## src/rtl/rv32i_lsu.sv

```systemverilog
// RV32I load/store unit: one aligned access at a time on a valid/ready data bus,
// with byte-lane steering, write strobes, misalignment detection and load extension.
module rv32i_lsu (
  input  logic        clk,
  input  logic        rst_n,
  input  logic        req_valid,
  output logic        req_ready,
  input  logic        req_store,
  input  logic [2:0]  req_funct3,
  input  logic [31:0] req_addr,
  input  logic [31:0] req_wdata,
  input  logic [4:0]  req_rd,
  output logic        mem_valid,
  input  logic        mem_ready,
  output logic [31:0] mem_addr,
  output logic [3:0]  mem_wstrb,
  output logic [31:0] mem_wdata,
  input  logic [31:0] mem_rdata,
  output logic        resp_valid,
  output logic        resp_we,
  output logic [4:0]  resp_rd,
  output logic [31:0] resp_rdata,
  output logic        resp_err
);

  typedef enum logic [0:0] {IDLE, MEM} state_t;

  state_t      state;
  logic        accept_p0;
  logic        legal_p0;
  logic        store_p1;
  logic [2:0]  funct3_p1;
  logic [1:0]  addr_lo_p1;
  logic [4:0]  rd_p1;

  function automatic logic is_legal(input logic st, input logic [2:0] f3,
                                    input logic [1:0] lo);
    logic ok_op;
    logic ok_align;
    if (st)
      ok_op = (f3 == 3'd0) || (f3 == 3'd1) || (f3 == 3'd2);
    else
      ok_op = (f3 == 3'd0) || (f3 == 3'd1) || (f3 == 3'd2) ||
              (f3 == 3'd4) || (f3 == 3'd5);
    case (f3[1:0])
      2'd1:    ok_align = ~lo[0];
      2'd2:    ok_align = (lo == 2'b00);
      default: ok_align = 1'b1;
    endcase
    return ok_op && ok_align;
  endfunction

  function automatic logic [3:0] store_strobe(input logic [1:0] size, input logic [1:0] lo);
    logic [3:0] s;
    case (size)
      2'd0:    s = 4'b0001 << lo;
      2'd1:    s = 4'b0011 << lo;
      default: s = 4'b1111;
    endcase
    return s;
  endfunction

  // Replicating the datum across lanes lets the strobes alone pick the bytes.
  function automatic logic [31:0] store_data(input logic [1:0] size, input logic [31:0] wd);
    logic [31:0] d;
    case (size)
      2'd0:    d = {4{wd[7:0]}};
      2'd1:    d = {2{wd[15:0]}};
      default: d = wd;
    endcase
    return d;
  endfunction

  function automatic logic [31:0] load_extend(input logic [2:0] f3, input logic [1:0] lo,
                                              input logic [31:0] word);
    logic        [31:0] lane;
    logic signed [31:0] sext_b;
    logic signed [31:0] sext_h;
    logic        [31:0] r;
    lane   = word >> {lo, 3'b000};
    sext_b = $signed(lane[7:0]);
    sext_h = $signed(lane[15:0]);
    case (f3)
      3'd0:    r = sext_b;
      3'd1:    r = sext_h;
      3'd4:    r = {24'd0, lane[7:0]};
      3'd5:    r = {16'd0, lane[15:0]};
      default: r = lane;
    endcase
    return r;
  endfunction

  assign req_ready = (state == IDLE);
  assign accept_p0 = req_valid & req_ready;
  assign legal_p0  = is_legal(req_store, req_funct3, req_addr[1:0]);

  // Stage p0 -> p1: request capture, bus drive and response generation
  always_ff @(posedge clk or negedge rst_n) begin
    if (!rst_n) begin
      state      <= IDLE;
      mem_valid  <= 1'b0;
      mem_addr   <= 32'd0;
      mem_wstrb  <= 4'd0;
      mem_wdata  <= 32'd0;
      resp_valid <= 1'b0;
      resp_we    <= 1'b0;
      resp_rd    <= 5'd0;
      resp_rdata <= 32'd0;
      resp_err   <= 1'b0;
    end else begin
      resp_valid <= 1'b0;
      resp_we    <= 1'b0;
      resp_err   <= 1'b0;
      case (state)
        IDLE: begin
          if (accept_p0) begin
            if (legal_p0) begin
              state     <= MEM;
              mem_valid <= 1'b1;
              mem_addr  <= {req_addr[31:2], 2'b00};
              mem_wstrb <= req_store ? store_strobe(req_funct3[1:0], req_addr[1:0]) : 4'b0000;
              mem_wdata <= req_store ? store_data(req_funct3[1:0], req_wdata) : 32'd0;
            end else begin
              resp_valid <= 1'b1;
              resp_err   <= 1'b1;
              resp_rdata <= 32'd0;
              resp_rd    <= req_rd;
            end
          end
        end
        MEM: begin
          if (mem_ready) begin
            state      <= IDLE;
            mem_valid  <= 1'b0;
            resp_valid <= 1'b1;
            resp_we    <= ~store_p1;
            resp_rd    <= rd_p1;
            resp_rdata <= store_p1 ? 32'd0 : load_extend(funct3_p1, addr_lo_p1, mem_rdata);
          end
        end
        default: state <= IDLE;
      endcase
    end
  end

  // Request fields needed only at completion; no reset required
  always_ff @(posedge clk) begin
    if (accept_p0) begin
      store_p1   <= req_store;
      funct3_p1  <= req_funct3;
      addr_lo_p1 <= req_addr[1:0];
      rd_p1      <= req_rd;
    end
  end

endmodule

```

## config.mk

```make
export PLATFORM = ihp-sg13g2
export DESIGN_NAME = rv32i_lsu
export DESIGN_NICKNAME = d
export VERILOG_FILES = /design/src/rtl/rv32i_lsu.sv
export SDC_FILE = /design/constraint.sdc
export NUM_CORES = 1
export LEC_CHECK = 0
export ABC_AREA = 1
export BUFFER_PORTS_ARGS = -buffer_cell sg13g2_buf_2
export CAP_MARGIN = 20
export CORE_ASPECT_RATIO = 0.8
export CORE_MARGIN = 22
export CORE_UTILIZATION = 52
export CTS_CLUSTER_DIAMETER = 50
export CTS_CLUSTER_SIZE = 5
export DETAILED_ROUTE_END_ITERATION = 16
export PLACE_DENSITY = 0.82
export SYNTH_ARGS = -nofsm -noshare
export SYNTH_HDL_FRONTEND = slang
export SYNTH_SLANG_ARGS = --single-unit
```

## constraint.sdc

```tcl
create_clock -name clk -period 1 [get_ports clk]
set_input_delay 0.15 -clock clk [delete_from_list [all_inputs] [get_ports clk]]
set_output_delay 0.15 -clock clk [all_outputs]
set_load 0.01 [all_outputs]
```

* After elaboration in Yosys (flattened, before gate mapping)
Index checks and enable logic that the tools add are counted. Widths: inputs -> output; s select.
Cells by class: add/sub/neg operators 0, $mul 0, div/mod/pow operators 0, magnitude comparators 0, equality and inequality tests 13, shifts and indexed selects 3, mux-type cells 31, bitwise logic cells 4, reductions and logical operators 12
Operators by type and width (number):
- $mux 32 | 5
- $pmux 32 s2 | 2
- $pmux 32 s4 | 1
- $shr 32x5->32 | 1
- $mux 5 | 3
- $mux 1 | 13
- $eq 3x3->1 const B | 4
- $pmux 5 s2 | 1
- $reduce_and 3->1 | 3
- $pmux 1 s2 | 4
- $pmux 4 s2 | 1
- $eq 3x1->1 const B | 2
- $logic_not 3->1 | 2
- $logic_not 2->1 | 2
- $logic_or 1x1->1 | 4
- $mux 4 | 1
- $ne 2x1->1 const B | 2
- $ne 2x2->1 const B | 2
- $shl 1x2->4 const A | 1
- $shl 2x2->4 const A | 1
- $eq 3x2->1 const B | 1
- $not 1->1 | 3
- $eq 2x1->1 const B | 1
- $eq 2x2->1 const B | 1
- other kinds (2) | 2
Storage, ports and cells: register bits after elaboration 119, bits in latches 0, memory bits (writable) 0, memory bits (read-only) 0, input port bits 109, output and inout bits 110, memories 0

* Longest topological paths before layout
Gate-level depths: netlist of run 1.
word-level depth 10, gate-level depth with buffers 10, depth with buffers taken out 8

* Worst setup path after synthesis of run 1
No wires, ideal clock.
path kind register to register, from register addr_lo_p1[0], to register resp_rdata[22], arrival 777 ps, data required time 880 ps, setup slack 103 ps, stages on the path, launching flop included 11, buffers on the path 3, clock period less this slack 897 ps, cells stage by stage dfrbpq_1 -> buf_8 -> inv_4 -> nand2_1 -> nand3_1 -> nand3_1 -> buf_4 -> buf_8 -> nand3_1 -> nand2_1 -> nand2_1
On the way: word-level cells in the longest chain between the ends 5
Ends and longest elaborated chain:
- start, declared | RTL line 33 | logic [1:0] addr_lo_p1;
- start signal, assigned | RTL line 151 | addr_lo_p1 <= req_addr[1:0];
- $shr 32x5->32 | RTL line 80 | lane = word >> {lo, 3'b000};
- $pmux 32 s4 | RTL line 83 | case (f3)
- $mux 32 | RTL line 138 | resp_rdata <= store_p1 ? 32'd0 : load_extend(funct3_p1, addr_lo_p1, mem_rdata);
- $mux 32 | RTL line 132 | if (mem_ready) begin
- $pmux 32 s2 | RTL line 114 | case (state)
- end signal, assigned | RTL line 138
- end, declared | RTL line 22 | output logic [31:0] resp_rdata,
No other way between the ends. The select of a mux whose other input is x is not followed. A chain may end at the register's enable or synchronous reset.

* Worst setup path after layout of run 1
from register state, to register mem_addr[4]
On the way: word-level cells in the longest chain between the ends 3
Ends and longest elaborated chain:
- start, declared | RTL line 28 | state_t state;
- start signal, assigned | RTL line 100 | state <= IDLE;
- start signal, assigned | RTL line 118 | state <= MEM;
- start signal, assigned | RTL line 133 | state <= IDLE;
- $not 1->1 (no line) *
- $and 1x1->1 | RTL line 94 | assign accept_p0 = req_valid & req_ready;
- $reduce_and 3->1 (no line) *
- end signal, assigned | RTL line 120 | mem_addr <= {req_addr[31:2], 2'b00};
- end, declared | RTL line 15 | output logic [31:0] mem_addr,
Mark *: on every way between the ends. The rest lies on a longest branch, timed or not.

==> summary.txt, run 1 <==
Cells and area
  • Multi-input logic area: 4220 µm²
  • Diodes inserted: 0
  • FILL cells: 783
  • Storage cell area: 5840 µm²
  • Area grow syn2layout: 54.2%
  • Final std cells w/o fill: 1187
  • Final instance area: 17000 µm²
  • Layout Utilization: 81.5%
  • Commonest non-fill, non-tap cell in the layout: buf_2
  • Most frequent cells in the layout: buf_2, nand2_1, dfrbpq_1
  • Post-layout nets: 1289
  • Share of cells above drive strength 1: 31.6%

Placement
  • Placed Cells: 1062
  • Post-DP HPWL: 23700 µm
  • Pre-CTS setup slack: -0.314 ns
  • IO buf count: 216
  • Post-DP Area: 14000 µm²
  • Global placement routability congestion: 0.559

Power and ir drop
  • Worst IR Drop VDD: 27.7 mV
  • Cell area power density: 1040 nW/µm²
  • Leakage Power: 420 nW

Hold path
  • Hold path startpoint: req_wdata[6]
  • Hold Path Stages: 3
  • Worst Hold Class: in -> reg

Timing
  • Max-fanout violation count: 1
  • Setup TNS: -0.331 ns
  • Fin. Hold Viols: 0
  • Fin Clk Skew: 0.0139 ns
  • Highest Clock Rate: 943 MHz
  • Worst-Margin Slew: 0.271 ns
  • Final Max Slew Viols: 0
  • Post-layout min period: 1.06 ns
  • RSZ-0062 raised after global routing: yes
  • Worst setup margin: -0.0608 ns
  • Slew headroom: 89.2%
  • Final setup fails: 17
  • Final period utilization: 106%

Routing
  • DR vias: 6761
  • Final WL: 34700 µm
  • First drt pass iteration count: 4
  • Routed len/inst: 29.2 µm
  • # DRC: 0
  • Initial DRC count: 328
  • ANT nets after route: 0
  • Via/cell ratio: 5.70

Synth
  • Post-synthesis cell area: 11000 µm²
  • Count of mapped cells out of synthesis: 742
  • Netlist cell types: 26
  • Average size of a mapped cell: 14.9 µm²
  • Synth warn: 1
  • Register area share after synthesis: 52.9%
  • Synth Register Bits: 119

Floorplanning
  • Initial Util: 52.8%
  • Top Ports: 219
  • Tapcells: 0
  • CORE AREA: 20900 µm²
  • DIE WIDTH: 207 µm
  • Full die area: 36000 µm²
  • Height of the die: 174 µm
  • Row cnt: 34

Clocking
  • Cts bufs inserted: 49
  • CTS tree: built
  • Root Buffer: buf_8
  • Max H-tree Level: 5
  • Clock sinks: 119
  • Clock latency at the later pin of the worst-skew pair: 0.37 ns
  • CTS clk-pin slew, worst paths: 0.03 ns
  • Max Root-Sink Buffers: 3

Global routing
  • Metal3 usage: 16.9%
  • Largest net degree at the start of global routing: 17
  • Remaining global-route overflow: 0
  • GRT Total Usage: 11.8%
  • Vias in the first global route: 6634
  • First-pass GRT wire length: 48300 µm
  • Antenna violations before repair: 0
  • Grt Metal2 use: 30.9%
  • Metal4 Usage GRT: 0.829%
  • Gr busiest metal: Metal2

Worst setup path
  • Required time of the critical path: 1.23 ns
  • CP startpoint: state
  • Critical setup path kind: reg -> reg
  • CP Launch Type: flip-flop
  • Worst reg2reg path startpoint: state
  • Setup crit end kind: flip-flop
  • FF-to-FF setup slack: -0.06 ns
  • Worst EP arrival: 1.29 ns
  • Max Fanout on Critical Path: 8
  • R2r worst-path depth: 10

Status
  • Failing checks: max-fanout violations, negative setup slack
  • Outcome: finished with violations

Flow run
  • Total of max-cap violations: 0
[cell usage after synthesis]
cell,count,area (µm²)
a21o_1,1,12.7
a21oi_1,16,145
a21oi_2,2,29.0
a22oi_1,2,21.7
and2_1,1,9.07
and3_1,1,12.7
buf_1,19,138
buf_2,16,145
buf_4,8,116
buf_8,7,165
dfrbpq_1,119,5830
inv_1,64,348
inv_2,4,29.0
inv_4,5,54.4
mux2_1,7,127
nand2_1,238,1730
nand2_2,5,54.4
nand2b_1,22,200
nand3_1,97,880
nor2_1,7,50.8
nor2_2,6,65.3
nor2b_1,1,9.07
nor3_1,1,9.07
o21ai_1,91,826
tiehi,1,7.26
tielo,1,7.26
[critical path, cell delays in order (launching register included)]
cell and delay [ns]:
dfrbpq_2 0.20, inv_4 0.03, nand2_2 0.08, inv_4 0.05, nand2_2 0.06, buf_8 0.09, buf_16 0.07, buf_16 0.08
buf_16 0.08, buf_16 0.07, o21ai_1 0.11
[flip-flops by register name (all words and copies together), names as in the netlist, 2 cells and up]
| name | cells |
|---|---|
| mem_wdata | 32 |
| addr_lo_p1 | 2 |
| mem_addr | 30 |
| resp_rdata | 32 |
| resp_rd | 5 |
| rd_p1 | 5 |
| funct3_p1 | 3 |
| mem_wstrb | 4 |
[where the power goes]
group          internal, mW  switching (mW)  total, mW
Sequential             7.57           0.376       7.95
Clock                  4.76            1.95       6.71
Combinational          1.45            1.57       3.02
Total                  13.8            3.89       17.7
[kinds of logic (layout without fill, tap and decap cells)]
group	count (synthesis)	count (layout)	synth area share [%]
AND/OR/NAND/NOR	379	379	27.4
buffers and inverters	123	557	9.04
flip-flops	119	119	52.9
AO/OA/AOI/OAI	112	112	9.39
multiplexers	7	7	1.15
other	2	13	0.132
[final timing paths]
| check | endpoint |
|---|---|
| worst max-delay path | mem_addr[4] |
| worst min-delay path | mem_wdata[6] |
| worst max register to register | mem_addr[4] |
| worst min register to register | mem_wdata[30] |
| max in group asynchronous | mem_addr[9] |
| min in group asynchronous | mem_addr[20] |
[what timing repair did]
item,4_1_cts,5_1_grt
endpoints found under the hold margin,42,1
setup buffers,16,13
hold buffers,42,1
endpoints found under the setup margin,54,92
pin swaps,5,34
resized for setup,16,63
[layout make-up]
class / count / area share [%]
clock buffer: 49 / 8.85
sequential: 119 / 34.3
inverter: 73 / 2.60
clock inverter: 9 / 0.288
multi-input combinational: 498 / 24.8
tie: 13 / 0.555
timing repair buffer: 426 / 28.5
[per-layer routing]
| layer | wire (µm) | up-vias |
|---|---|---|
| Metal3 | 13500 | 300 |
| Metal2 | 18800 | 3121 |
| Metal4 | 2400 | 0 |
| Metal1 | - | 3340 |
| Metal5 | 0 | - |
[through the flow]
| stage | power, mW | hold slack, ns |
|---|---|---|
| after floorplan | 9.07 | 0.224 |
| after global placement | 10.4 | 0.275 |
| after detailed placement | 10.5 | 0.280 |
| after CTS | 17.3 | 0.00809 |
| after global routing | 18.2 | 0.0116 |
| final | 17.7 | 0.0368 |
Power figures use the tool's default switching activity.
==> run 2: changes to the inputs <==
--- a/config.mk
+++ b/config.mk
@@ -9,7 +9,7 @@
 export BUFFER_PORTS_ARGS = -buffer_cell sg13g2_buf_2
 export CAP_MARGIN = 20
 export CORE_ASPECT_RATIO = 0.8
-export CORE_MARGIN = 22
+export CORE_MARGIN = 30
 export CORE_UTILIZATION = 52
 export CTS_CLUSTER_DIAMETER = 50
 export CTS_CLUSTER_SIZE = 5
==> run 2 against run 1 <==
The run still ends with max-fanout violations, negative setup slack unresolved. Final area shrank 2.9%. Critical endpoint is now mem_addr[13]. Critical path depth shrank 2. Power shrank 0.75%. Non-clock buffer count shrank 19. Register-to-register slack is essentially flat. Via count shrank 1.2%. Worst setup slack gained 0.0036 ns. Highest routed layer is now Metal5. Clock-buffer cell count is the same. Cell count shrank 1.6%. Sequential power is essentially flat. Die area grew 18%. Clock skew shrank 0.0033 ns.
==> summary.txt, run 2 (synthesis results as in run 1) <==
Worst setup path
  • R2r endpoint: mem_addr[13]
  • Setup crit end kind: flip-flop
  • CP Launch Type: flip-flop
  • FF-to-FF setup slack: -0.06 ns (about the same)
  • Worst reg2reg path startpoint: state
  • Critical setup path kind: reg -> reg
  • Worst EP arrival: 1.24 ns (-0.05 ns)
  • R2r worst-path depth: 8 (-2)
  • Max Fanout on Critical Path: 8 (unchanged)
  • Required time of the critical path: 1.19 ns (-0.04 ns)

Routing
  • Metal3 WL: 13800 µm (+2.6%)
  • Initial DRC count: 496 (+51%)
  • Routed len/inst: 29.8 µm (+1.8%)
  • ANT nets after route: 0 (unchanged)
  • DR vias: 6678 (-1.2%)
  • Metal2 wire length: 18700 µm (-0.50%)
  • Metal4 wire len: 2170 µm (-9.3%)
  • Via/cell ratio: 5.72 (+0.38%)
  • Final WL: 34800 µm (+0.20%)
  • Top routing layer in use: Metal5
  • # DRC: 0 (unchanged)
  • First drt pass iteration count: 4 (unchanged)

Cells and area
  • Final instance area: 16500 µm² (-2.9%)
  • Layout Utilization: 79.1% (-2.4 points)
  • Most frequent cells in the layout: buf_2, nand2_1, dfrbpq_1
  • Regs by FF count: mem_wdata (32), resp_rdata (32), mem_addr (30)
  • Share of cells above drive strength 1: 32.1% (+0.51 points)
  • Diodes inserted: 0 (unchanged)
  • Commonest non-fill, non-tap cell in the layout: buf_2
  • Post-layout nets: 1270 (-1.5%)
  • FILL cells: 785 (+0.26%)
  • Area grow syn2layout: 49.6%

Placement
  • Pre-CTS setup slack: -0.150 ns (+0.164 ns)
  • Post-DP HPWL: 24700 µm (+4.4%)
  • Post-DP Area: 14000 µm² (-0.10%)
  • IO buf count: 216 (unchanged)
  • Global placement routability congestion: 0.580 (+3.7%)

Global routing
  • First-pass GRT wire length: 49000 µm (+1.4%)
  • Vias in the first global route: 6493 (-2.1%)
  • Largest net degree at the start of global routing: 17 (unchanged)
  • Remaining global-route overflow: 0 (unchanged)
  • GRT Total Usage: 10.4% (-1.4 points)
  • Antenna violations before repair: 0 (unchanged)

Power and ir drop
  • Leakage Power: 447 nW (+6.5%)
  • Worst IR Drop VDD: 17.0 mV (-39%)
  • Cell area power density: 1060 nW/µm² (+2.3%)

Status
  • Outcome: finished with violations
  • Failing checks: max-fanout violations, negative setup slack

Clocking
  • Clock latency at the later pin of the worst-skew pair: 0.37 ns (about the same)
  • Max H-tree Level: 5 (unchanged)
  • Cts bufs inserted: 49 (unchanged)
  • Root Buffer: buf_8
  • Clock sinks: 119 (unchanged)
  • Max Root-Sink Buffers: 3 (unchanged)
  • CTS clk-pin slew, worst paths: 0.03 ns (about the same)
  • CTS tree: built

Timing
  • Final setup fails: 14 (-3)
  • Final period utilization: 106% (-0.36 points)
  • Highest Clock Rate: 946 MHz (+0.34%)
  • Max-fanout violation count: 1 (unchanged)
  • Post-layout min period: 1.06 ns (-0.00361 ns)
  • Slew headroom: 90.2% (+1.0 points)
  • Worst setup margin: -0.0572 ns (+0.00361 ns)
  • RSZ-0062 raised after global routing: yes
  • Fin Clk Skew: 0.0106 ns (-0.00329 ns)
  • Fin Hold WS: 0.0435 ns (+0.00664 ns)
  • Fin. Hold Viols: 0 (unchanged)
  • Worst-Margin Slew: 0.245 ns (-0.0257 ns)
  • Final Max Slew Viols: 0 (unchanged)

Floorplanning
  • DIE WIDTH: 223 µm (+7.7%)
  • Row cnt: 34 (unchanged)
  • Height of the die: 190 µm (+9.2%)
  • Tapcells: 0 (unchanged)
  • Top Ports: 219 (unchanged)
  • CORE AREA: 20900 µm² (unchanged)
  • Full die area: 42400 µm² (+18%)
  • Initial Util: 52.8% (unchanged)

Hold path
  • Hold path startpoint: req_wdata[22]
  • Worst Hold Endpoint: mem_wdata[22]
  • Worst Hold Class: in -> reg
  • Hold Path Stages: 4 (+1)

Flow run
  • Total of max-cap violations: 0 (unchanged)
[run 2: critical path: stages, from the launching register on]
cell	delay, ns
dfrbpq_2	0.19
inv_4	0.03
nand2_2	0.07
inv_2	0.06
nand2_2	0.06
buf_8	0.10
buf_8	0.08
buf_2	0.08
o21ai_1	0.21
[run 2: per-layer routing]
layer	global-route usage, %	vias up
Metal1	-	3303
Metal2	27.0	3078
Metal5	0	-
Metal4	0.853	2
Metal3	15.0	295
[run 2: metrics by stage]
| stage | TNS [ns] | power [mW] | cells |
|---|---|---|---|
| 2_1_floorplan | 0 | 9.07 | 753 |
| 3_3_place_gp | -2.90 | 10.4 | 1053 |
| 3_5_place_dp | -7.08 | 10.5 | 1056 |
| 4_1_cts | 0 | 17.3 | 1159 |
| 5_1_grt | -1.32 | 18.1 | 1168 |
| 6_report | -0.228 | 17.5 | 1168 |
[run 2: what timing repair did]
item | in CTS | in global routing
resized for setup | 5 | 29
pin swaps | 3 | 15
endpoints found under the setup margin | 29 | 38
hold buffers | 43 | 1
setup buffers | 2 | 8
hold endpoints to repair | 43 | 1
[run 2: worst max-delay path by stage]
stage	cells after the start	from	endpoint
after floorplan	10	addr_lo_p1[0]	resp_rdata[22]
after global placement	10	req_funct3[1]	mem_addr[27]
after detailed placement	8	mem_ready	resp_rdata[2]
after CTS	9	addr_lo_p1[0]	resp_rdata[29]
after global routing	9	addr_lo_p1[0]	resp_rdata[26]
final	8	state	mem_addr[13]
[run 2: cell type report]
cell class | instances | area (µm²) | area share, %
inverters | 73 | 437 | 2.65
flip-flops and latches | 119 | 5840 | 35.4
clock buffers | 49 | 1500 | 9.12
repair buffers | 407 | 4370 | 26.5
tie cells | 13 | 94.3 | 0.572
clock inverters | 9 | 49.0 | 0.297
multi-input cells | 498 | 4200 | 25.5
[run 2: where the power goes]
part           internal [mW]  switching, mW
Clock                   4.76           1.98
Combinational           1.36           1.53
Sequential              7.57          0.345
Total                   13.7           3.86
==> run 3: changes to the inputs <==
--- a/config.mk
+++ b/config.mk
@@ -6,15 +6,15 @@
 export NUM_CORES = 1
 export LEC_CHECK = 0
 export ABC_AREA = 1
-export BUFFER_PORTS_ARGS = -buffer_cell sg13g2_buf_2
 export CAP_MARGIN = 20
 export CORE_ASPECT_RATIO = 0.8
 export CORE_MARGIN = 30
-export CORE_UTILIZATION = 52
+export CORE_UTILIZATION = 55
 export CTS_CLUSTER_DIAMETER = 50
 export CTS_CLUSTER_SIZE = 5
 export DETAILED_ROUTE_END_ITERATION = 16
-export PLACE_DENSITY = 0.82
+export DONT_BUFFER_PORTS = 1
+export PLACE_DENSITY = 0.73
 export SYNTH_ARGS = -nofsm -noshare
 export SYNTH_HDL_FRONTEND = slang
 export SYNTH_SLANG_ARGS = --single-unit
==> run 3 against run 2 <==
The flow finishes with violations (negative hold slack, max-fanout violations, negative setup slack). Flip-flop and latch count stayed put. Largest cell class unchanged. Sequential share of layout area increased by 4.8 points. Clock-buffer cell count unchanged. Critical path depth fell by 2. Largest power group unchanged. First-iteration DRC count decreased by 20%.
==> summary.txt, run 3 (synthesis results as in run 1) <==
Routing
  • DR vias: 5826 (-13%)
  • ANT nets after route: 0 (unchanged)
  • First drt pass iteration count: 4 (unchanged)
  • Initial DRC count: 398 (-20%)
  • # DRC: 0 (unchanged)
  • Via/cell ratio: 6.20 (+8.5%)
  • Final WL: 31500 µm (-9.3%)
  • Routed len/inst: 33.6 µm (+13%)

Floorplanning
  • Top Ports: 219 (unchanged)
  • Tapcells: 0 (unchanged)
  • DIE WIDTH: 218 µm (-2.0%)
  • Height of the die: 187 µm (-1.9%)
  • Initial Util: 55.9% (+3.1 points)
  • CORE AREA: 19700 µm² (-5.5%)
  • Row cnt: 33 (-2.9%)
  • Full die area: 40700 µm² (-3.9%)

Clocking
  • Max H-tree Level: 5 (unchanged)
  • Clock sinks: 119 (unchanged)
  • Root Buffer: buf_8
  • Cts bufs inserted: 49 (unchanged)
  • Max Root-Sink Buffers: 3 (unchanged)
  • CTS clk-pin slew, worst paths: 0.03 ns (about the same)
  • CTS tree: built
  • Clock latency at the later pin of the worst-skew pair: 0.36 ns (about the same)

Hold path
  • Worst Hold Class: in -> async

Cells and area
  • Final instance area: 14500 µm² (-12%)
  • Share of cells above drive strength 1: 15.3% (-17 points)
  • Layout Utilization: 73.7% (-5.3 points)
  • FILL cells: 839 (+6.9%)
  • Diodes inserted: 0 (unchanged)
  • Regs by FF count: mem_wdata (32), resp_rdata (32), mem_addr (30)
  • Commonest non-fill, non-tap cell in the layout: nand2_1
  • Area grow syn2layout: 31.8%
  • Post-layout nets: 1041 (-18%)
  • Most frequent cells in the layout: nand2_1, dfrbpq_1, nand3_1
  • Final std cells w/o fill: 939 (-20%)

Worst setup path
  • FF-to-FF setup slack: -0.05 ns (about the same)
  • Setup crit end kind: flip-flop
  • Max Fanout on Critical Path: 8 (unchanged)
  • Required time of the critical path: 1.18 ns (about the same)
  • Worst EP arrival: 1.22 ns (-0.02 ns)
  • Critical setup path kind: reg -> reg
  • CP Launch Type: flip-flop

Global routing
  • Antenna violations before repair: 0 (unchanged)
  • GRT Total Usage: 9.78% (-0.61 points)
  • Largest net degree at the start of global routing: 91 (+74)
  • Vias in the first global route: 5656 (-13%)
  • First-pass GRT wire length: 44600 µm (-9.1%)
  • Remaining global-route overflow: 0 (unchanged)

Status
  • Failing checks: negative hold slack, max-fanout violations, negative setup slack
  • Outcome: finished with violations

Power and ir drop
  • Worst IR Drop VDD: 84.4 mV (+400%)
  • Cell area power density: 1150 nW/µm² (+8.0%)
  • Leakage Power: 458 nW (+2.3%)

Flow run
  • Total of max-cap violations: 0 (unchanged)

Placement
  • Global placement routability congestion: 0.585 (+0.93%)
  • Placed Cells: 800 (-24%)
  • Post-DP HPWL: 22100 µm (-11%)
  • Post-DP Area: 11600 µm² (-17%)
  • IO buf count: 0 (-100%)

Timing
  • Fin. Hold Viols: 87 (+87)
  • Final period utilization: 105% (-1.2 points)
  • Worst setup margin: -0.0451 ns (+0.0121 ns)
  • Setup TNS: -0.0927 ns (+0.135 ns)
  • Final setup fails: 8 (-6)
  • Highest Clock Rate: 957 MHz (+1.2%)
  • Max-fanout violation count: 1 (unchanged)
  • Fin Clk Skew: 0.00853 ns (-0.00208 ns)
  • Post-layout min period: 1.05 ns (-0.0121 ns)
  • Fin Hold WS: -0.0725 ns (-0.116 ns)
  • RSZ-0062 raised after global routing: yes
  • Slew headroom: 90.0% (-0.21 points)
  • Worst-Margin Slew: 0.250 ns (+0.00515 ns)
  • Final Max Slew Viols: 0 (unchanged)
[run 3: layout make-up]
type / count / area, µm² / share of cell area (%)
Sequential cell: 119 / 5840 / 40.2
Multi-Input combinational cell: 498 / 4220 / 29.0
Timing Repair Buffer: 178 / 2390 / 16.4
Clock buffer: 49 / 1500 / 10.4
Inverter: 73 / 437 / 3.01
Tie cell: 13 / 94.3 / 0.649
Clock inverter: 9 / 49.0 / 0.337
[run 3: path summary, 6_finish.rpt]
path | end | start | cells after the start
max in group asynchronous | resp_rd[4] | rst_n | 4
worst min register to register | rd_p1[1] | rd_p1[1] | 2
worst min-delay path | mem_wstrb[2] | rst_n | 0
worst max register to register | mem_wdata[17] | state | 6
min in group clk | mem_wdata[31] | req_wdata[7] | 3
worst max-delay path | mem_wdata[17] | state | 6
[run 3: stage by stage]
stage               power [mW]  hold slack (ns)  setup WS, ns
floorplan                 9.07            0.224         0.103
global placement          9.64            0.231       -0.0203
detailed placement        9.71            0.236        -0.100
CTS                       16.6          0.00225       -0.0294
global route              17.2         0.000656       -0.0919
finish                    16.7          -0.0725       -0.0451
[run 3: metal layers]
layer,track usage [%],wire length [µm],part of all wire [%]
Metal4,0.471,1440,4.6
Metal3,14.6,13000,41
Metal5,0,0,0
Metal2,25.5,17100,54
[run 3: worst max-delay path, stage by stage (launching register included)]
cell,delay [ns]
dfrbpq_2,0.19
inv_2,0.03
nand2_2,0.08
nor2_2,0.11
nand2_2,0.10
buf_4,0.12
o21ai_1,0.22
[run 3: report_power, final]
group / total, mW / switching [mW] / internal [mW]
Clock: 6.68 / 1.92 / 4.76
Combinational: 1.77 / 0.925 / 0.849
Sequential: 8.25 / 0.669 / 7.58
[run 3: repair_timing]
item,4_1_cts,5_1_grt
hold buffers,67,1
hold endpoints to repair,82,1
setup buffers,3,5
resized for setup,5,40
pin swaps,2,11
endpoints found under the setup margin,64,92
